[src/rtl/iir_pkg.sv]
// Shared state encoding, default widths and the output-history saturation helper
// for the time-multiplexed IIR section.
package iir_pkg;

  localparam int unsigned ACC_W      = 64;
  localparam int unsigned DIN_W      = 8;
  localparam int unsigned COEF_W_DEF = 16;
  localparam int unsigned FRAC_DEF   = 13;
  localparam int unsigned Y_W_DEF    = 16;

  typedef enum logic [1:0] {
    IDLE  = 2'd0,
    RUN   = 2'd1,
    DRAIN = 2'd2,
    OUT   = 2'd3
  } state_e;

  // Floor-rounded arithmetic shift by frac, clamped to a y_w-bit signed range.
  function automatic logic signed [ACC_W-1:0] sat_shift(
    input logic signed [ACC_W-1:0] acc,
    input int unsigned             frac,
    input int unsigned             y_w
  );
    logic signed [ACC_W-1:0] sh;
    logic signed [ACC_W-1:0] hi;
    logic signed [ACC_W-1:0] lo;
    sh = acc >>> frac;
    hi = (64'sd1 <<< (y_w - 1)) - 64'sd1;
    lo = -(64'sd1 <<< (y_w - 1));
    if (sh > hi)      return hi;
    else if (sh < lo) return lo;
    else              return sh;
  endfunction

endpackage

[src/rtl/iir_mac_unit.sv]
// Shared multiply-accumulate: one registered multiplier stage feeding a 64-bit
// accumulator that adds or subtracts the registered product.
module iir_mac_unit
  import iir_pkg::*;
#(
  parameter int unsigned A_W = 16,
  parameter int unsigned B_W = 16
) (
  input  logic                    clk,
  input  logic                    rst,
  input  logic                    clr,
  input  logic                    mul_en,
  input  logic                    sub,
  input  logic                    acc_en,
  input  logic signed [A_W-1:0]   coef,
  input  logic signed [B_W-1:0]   operand,
  output logic signed [ACC_W-1:0] acc_next_c
);

  localparam int unsigned P_W = A_W + B_W;

  logic signed [P_W-1:0]   prod;
  logic                    prod_sub;
  logic signed [ACC_W-1:0] acc;
  logic signed [ACC_W-1:0] prod_ext;

  assign prod_ext   = {{(ACC_W - P_W){prod[P_W-1]}}, prod};
  assign acc_next_c = prod_sub ? (acc - prod_ext) : (acc + prod_ext);

  always_ff @(posedge clk) begin
    if (rst) begin
      prod     <= '0;
      prod_sub <= 1'b0;
    end else if (mul_en) begin
      prod     <= P_W'(coef) * P_W'(operand);
      prod_sub <= sub;
    end
  end

  always_ff @(posedge clk) begin
    if (rst || clr)  acc <= '0;
    else if (acc_en) acc <= acc_next_c;
  end

endmodule

[src/rtl/iir_mac_sequencer.sv]
// Direct-form-I IIR section sequencer: one tap per cycle through a shared MAC,
// coefficients fetched from a 1-cycle-latency external memory.
module iir_mac_sequencer
  import iir_pkg::*;
#(
  parameter int unsigned NB     = 3,
  parameter int unsigned NA     = 2,
  parameter int unsigned COEF_W = COEF_W_DEF,
  parameter int unsigned FRAC   = FRAC_DEF,
  parameter int unsigned Y_W    = Y_W_DEF,
  localparam int unsigned NT    = NB + NA,
  localparam int unsigned AW    = (NT > 1) ? $clog2(NT) : 1
) (
  input  logic                    clk,
  input  logic                    rst,
  input  logic                    in_valid,
  output logic                    in_ready,
  input  logic signed [DIN_W-1:0] data_in,
  input  logic                    clr,
  output logic [AW-1:0]           coef_addr,
  input  logic signed [COEF_W-1:0] coef_data,
  output logic                    out_valid,
  input  logic                    out_ready,
  output logic signed [ACC_W-1:0] data_out,
  output logic                    busy
);

  state_e                  state, state_d;
  logic [AW-1:0]           coef_addr_d;
  logic                    in_ready_d, out_valid_d, busy_d;
  logic signed [ACC_W-1:0] data_out_d;
  logic signed [DIN_W-1:0] x_hist [NB];
  logic signed [DIN_W-1:0] x_d    [NB];
  logic signed [Y_W-1:0]   y_hist [NA];
  logic signed [Y_W-1:0]   y_d    [NA];

  // Pipeline: b = coefficient arriving from memory, c = product registered in MAC.
  logic                    vld_b, vld_b_d, last_b, last_b_d;
  logic [AW-1:0]           idx_b, idx_b_d;
  logic                    vld_c, last_c;
  logic                    acc_clr_c, sub_c;
  logic signed [Y_W-1:0]   operand_c;
  logic signed [ACC_W-1:0] acc_next_c;

  // History operand aligned with the coefficient now on coef_data.
  always_comb begin
    operand_c = '0;
    for (int k = 0; k < int'(NB); k++)
      if (idx_b == AW'(k)) operand_c = Y_W'(x_hist[k]);
    for (int j = 0; j < int'(NA); j++)
      if (idx_b == AW'(NB + j)) operand_c = y_hist[j];
  end

  assign sub_c = (idx_b >= AW'(NB));

  iir_mac_unit #(.A_W(COEF_W), .B_W(Y_W)) u_mac (
    .clk        (clk),
    .rst        (rst),
    .clr        (acc_clr_c),
    .mul_en     (vld_b),
    .sub        (sub_c),
    .acc_en     (vld_c),
    .coef       (coef_data),
    .operand    (operand_c),
    .acc_next_c (acc_next_c)
  );

  always_comb begin
    state_d     = state;
    coef_addr_d = coef_addr;
    in_ready_d  = in_ready;
    out_valid_d = out_valid;
    busy_d      = busy;
    data_out_d  = data_out;
    x_d         = x_hist;
    y_d         = y_hist;
    vld_b_d     = 1'b0;
    last_b_d    = 1'b0;
    idx_b_d     = idx_b;
    acc_clr_c   = 1'b0;
    case (state)
      IDLE: begin
        if (in_valid && in_ready) begin
          x_d[0] = data_in;
          for (int i = int'(NB) - 1; i > 0; i--) x_d[i] = x_hist[i-1];
          acc_clr_c   = 1'b1;
          coef_addr_d = '0;
          in_ready_d  = 1'b0;
          busy_d      = 1'b1;
          state_d     = RUN;
        end else if (clr) begin
          for (int i = 0; i < int'(NB); i++) x_d[i] = '0;
          for (int i = 0; i < int'(NA); i++) y_d[i] = '0;
        end
      end
      RUN: begin
        vld_b_d  = 1'b1;
        idx_b_d  = coef_addr;
        last_b_d = (coef_addr == AW'(NT - 1));
        if (coef_addr == AW'(NT - 1)) state_d = DRAIN;
        else coef_addr_d = coef_addr + AW'(1);
      end
      DRAIN: begin
        if (vld_c && last_c) begin
          data_out_d  = acc_next_c;
          y_d[0]      = Y_W'(sat_shift(acc_next_c, FRAC, Y_W));
          for (int i = int'(NA) - 1; i > 0; i--) y_d[i] = y_hist[i-1];
          out_valid_d = 1'b1;
          state_d     = OUT;
        end
      end
      OUT: begin
        if (out_ready) begin
          out_valid_d = 1'b0;
          in_ready_d  = 1'b1;
          busy_d      = 1'b0;
          state_d     = IDLE;
        end
      end
      default: state_d = IDLE;
    endcase
  end

  always_ff @(posedge clk) begin
    if (rst) begin
      state     <= IDLE;
      coef_addr <= '0;
      in_ready  <= 1'b1;
      out_valid <= 1'b0;
      busy      <= 1'b0;
      data_out  <= '0;
      x_hist    <= '{default: '0};
      y_hist    <= '{default: '0};
      vld_b     <= 1'b0;
      last_b    <= 1'b0;
      idx_b     <= '0;
      vld_c     <= 1'b0;
      last_c    <= 1'b0;
    end else begin
      state     <= state_d;
      coef_addr <= coef_addr_d;
      in_ready  <= in_ready_d;
      out_valid <= out_valid_d;
      busy      <= busy_d;
      data_out  <= data_out_d;
      x_hist    <= x_d;
      y_hist    <= y_d;
      vld_b     <= vld_b_d;
      last_b    <= last_b_d;
      idx_b     <= idx_b_d;
      vld_c     <= vld_b;
      last_c    <= last_b;
    end
  end

endmodule

[config.mk]
export PLATFORM = ihp-sg13g2
export DESIGN_NAME = iir_mac_sequencer
export DESIGN_NICKNAME = d
export VERILOG_FILES = /design/src/rtl/iir_pkg.sv /design/src/rtl/iir_mac_unit.sv /design/src/rtl/iir_mac_sequencer.sv
export SDC_FILE = /design/constraint.sdc
export NUM_CORES = 1
export LEC_CHECK = 0
export BUFFER_PORTS_ARGS = -buffer_cell sg13g2_buf_2
export CAP_MARGIN = 20
export CORE_MARGIN = 22
export CORE_UTILIZATION = 65
export DETAILED_ROUTE_END_ITERATION = 16
export HOLD_SLACK_MARGIN = 0.06
export PLACE_DENSITY = 0.92
export SLEW_MARGIN = 5
export SYNTH_ARGS = -nofsm -noshare
export SYNTH_HDL_FRONTEND = slang
export SYNTH_SLANG_ARGS = --single-unit
[constraint.sdc]
create_clock -name clk -period 8.5 [get_ports clk]
set_input_delay 2.125 -clock clk [delete_from_list [all_inputs] [get_ports clk]]
set_output_delay 2.125 -clock clk [all_outputs]
set_load 0.05 [all_outputs]
==> impl_metrics.py <==
metrics = {
    "sta": {
        "finalHoldViolations": 0,
        "fin_crit_ns": 6.80,
        "maxSlewHeadroom_pct": 59.4,
        "rsz0062_at_grt": "false",
        "clock.fmax_mhz": 147,
        "tightestPinTransition_ns": 1.02,
        "holdWs_ns": 0.261,
        "setup_viol": 0,
        "totalNegativeSetupSlack_ns": 0,
        "drv_slew": 0,
        "fin_skew_ns": 0.00746,
        "fin_crit_sh_pct": 80.0,
        "drv_fanout": 0,
    },
    "final_layout": {
        "drive_gt1_share_pct": 4.26,
        "utilization_pct": 67.5,
        "layout_common_cells": "nor2_1, nand2_1, xnor2_1",
        "final_common_cell": "nor2_1",
        "nFillCells": 4185,
        "fin_cells": 4790,
        "fin_nets": 4818,
        "areaGrowthSynthToFinish_pct": 2.21,
        "antenna_cells": 0,
    },
    "routing": {
        "viasPerCell": 6.79,
        "via_count": 32500,
        "drt_iter0_drc": 2994,
        "wire_per_inst_um": 26.0,
        "dr.pass1.iters": 5,
        "drc_errors": 0,
        "drt_wl_total_mm": 125,
        "antenna_left": 0,
    },
    "floorplan": {
        "io_pins": 99,
        "taps": 0,
        "start_util_pct": 66.0,
        "dieArea_um2": 113000,
        "rows": 76,
        "fp.dieW_um": 336,
        "core_area_um2": 83700,
        "die_h_um": 336,
    },
    "critical_path": {
        "slowest_delay_ns": 0.30,
        "cp_data_required_time_ns": 8.63,
        "worstPathArrival_ns": 6.93,
        "path_class": "input pin to flip-flop",
        "crit_family": "compound AO/OA/AOI/OAI gates",
        "critPathLaunchType": "input pin",
        "crit_slowest_cell": "o21ai_1",
        "path_max_fanout": 8,
        "path_common_cell": "a221oi_1",
        "setup.worst_path.end_class": "flip-flop",
        "crit_buf_inv": 5,
    },
    "clocking": {
        "cts_tree": "done",
        "cts.sinks": 232,
        "clockRootBuffer": "buf_16",
        "htree_levels": 3,
        "numCtsBuffers": 38,
        "path_clk_slew_ns": 0.02,
        "clkLatencyLatePin_ns": 0.26,
        "clock_path_buffers": 3,
        "cts_resized": 0,
        "cts_setup_buffers": 0,
        "cts_hold_buf": 0,
    },
    "global_route": {
        "grt_pass1_vias": 29800,
        "overflow": 0,
        "grt_use_total_pct": 14.0,
        "antenna_found_initial": 0,
        "grt_max_degree": 9,
        "grt_pass1_wl_mm": 194,
    },
    "synth": {
        "syn_avg_cell_area_um2": 11.9,
        "synth_top_area_cell": "dfrbpq_1",
        "syn_area_um2": 55200,
        "synth-seq-cells": 232,
        "netlist.area_leader.share_pct": 20.6,
        "yosysSeqAreaShare_pct": 20.6,
        "yosysWarningCount": 1,
        "syn_inst": 4652,
        "synth_area_leaders": "dfrbpq_1, xnor2_1, nor2_1",
        "yosysUniqueCellTypes": 43,
    },
    "place": {
        "io_buffers": 98,
        "place_hpwl_mm": 97.8,
        "gp_congestion": 0.552,
        "dp.cells": 4749,
    },
    "outcome": {
        "status": "finished, final reports clean",
    },
    "job": {
        "maxCapViolCount": 0,
    },
    "worst_hold_path": {
        "holdCritPathClass": "flip-flop to flip-flop",
    },
    "power_and_ir_drop": {
        "power_leakage_nw": 1990,
        "power_density_nw_per_um2": 82.5,
        "total_power_mw": 4.66,
        "ir_worst_vdd_uv": 6400,
    },
}
[state kept, by name, summed over array words and instances (netlist names), 2 cells and up]
name and cells:
u_mac.prod 32, x_hist 24, idx_b 3, state 2, u_mac.acc 64, data_out 64, y_hist 32, coef_addr 3
[final timing paths]
| kind | start | end | slack, ns | cells past startpoint |
|---|---|---|---|---|
| worst min-delay path | last_b | last_c | 0.26 | 1 |
| worst min register to register | last_b | last_c | 0.26 | 1 |
| worst max register to register | idx_b[0] | u_mac.prod[31] | 2.13 | 32 |
| worst max-delay path | coef_data[0] | u_mac.prod[31] | 1.70 | 31 |
[synth_stat cells, drive strengths merged]
cell and number:
a21o 107, a21oi 431, a221oi 77, a22oi 148, and2 99, and3 28
and4 14, buf 552, dfrbpq 232, dlygate4sd2 1, inv 144, mux2 32
mux4 1, nand2 554, nand2b 64, nand3 152, nand3b 12, nand4 54
nor2 593, nor2b 97, nor3 89, nor4 36, o21ai 383, or2 52
or3 28, or4 14, tiehi 1, xnor2 467, xor2 190
[cells by family (layout without fill, tap and decap cells)]
| family | Yosys count | in the layout | share of synthesized area [%] |
|---|---|---|---|
| AOI/OAI and AO/OA | 1146 | 1146 | 21.0 |
| xor gates and xnor gates | 657 | 657 | 17.3 |
| buffers and inverters | 697 | 604 | 11.5 |
| DFF | 232 | 232 | 20.6 |
| muxes | 33 | 33 | 1.12 |
| other | 1 | 232 | 0.0131 |
| and+or+nand+nor | 1886 | 1886 | 28.6 |
[where the power goes]
group,internal [mW],switching (mW)
Sequential,1.52,0.0271
Clock,0.702,0.343
Combinational,0.749,1.32
Total,2.97,1.69
[routing by layer]
layer | wire length, µm | track usage [%] | part of all wire, %
Metal2 | 57400 | 34.6 | 46
Metal3 | 53300 | 21.5 | 43
Metal4 | 12900 | 1.02 | 10
Metal5 | 1180 | 0.319 | 0.95
[per-stage QoR]
step           cell area (µm²)  setup WS [ns]
3_5_place_dp             54600           1.58
6_report                 56500           1.70
4_1_cts                  56500           1.86
2_1_floorplan            56900           2.61
3_3_place_gp             54600           1.80
5_1_grt                  56500           1.40
[cell type report]
type | instances | area [µm²] | area share (%)
multi-input combinational | 3722 | 37500 | 66.5
timing repair buffer | 419 | 3220 | 5.70
sequential | 232 | 11400 | 20.1
clock buffer | 41 | 1860 | 3.29
tie | 232 | 1680 | 2.98
inverter | 144 | 793 | 1.40
Power figures use the tool's default switching activity.
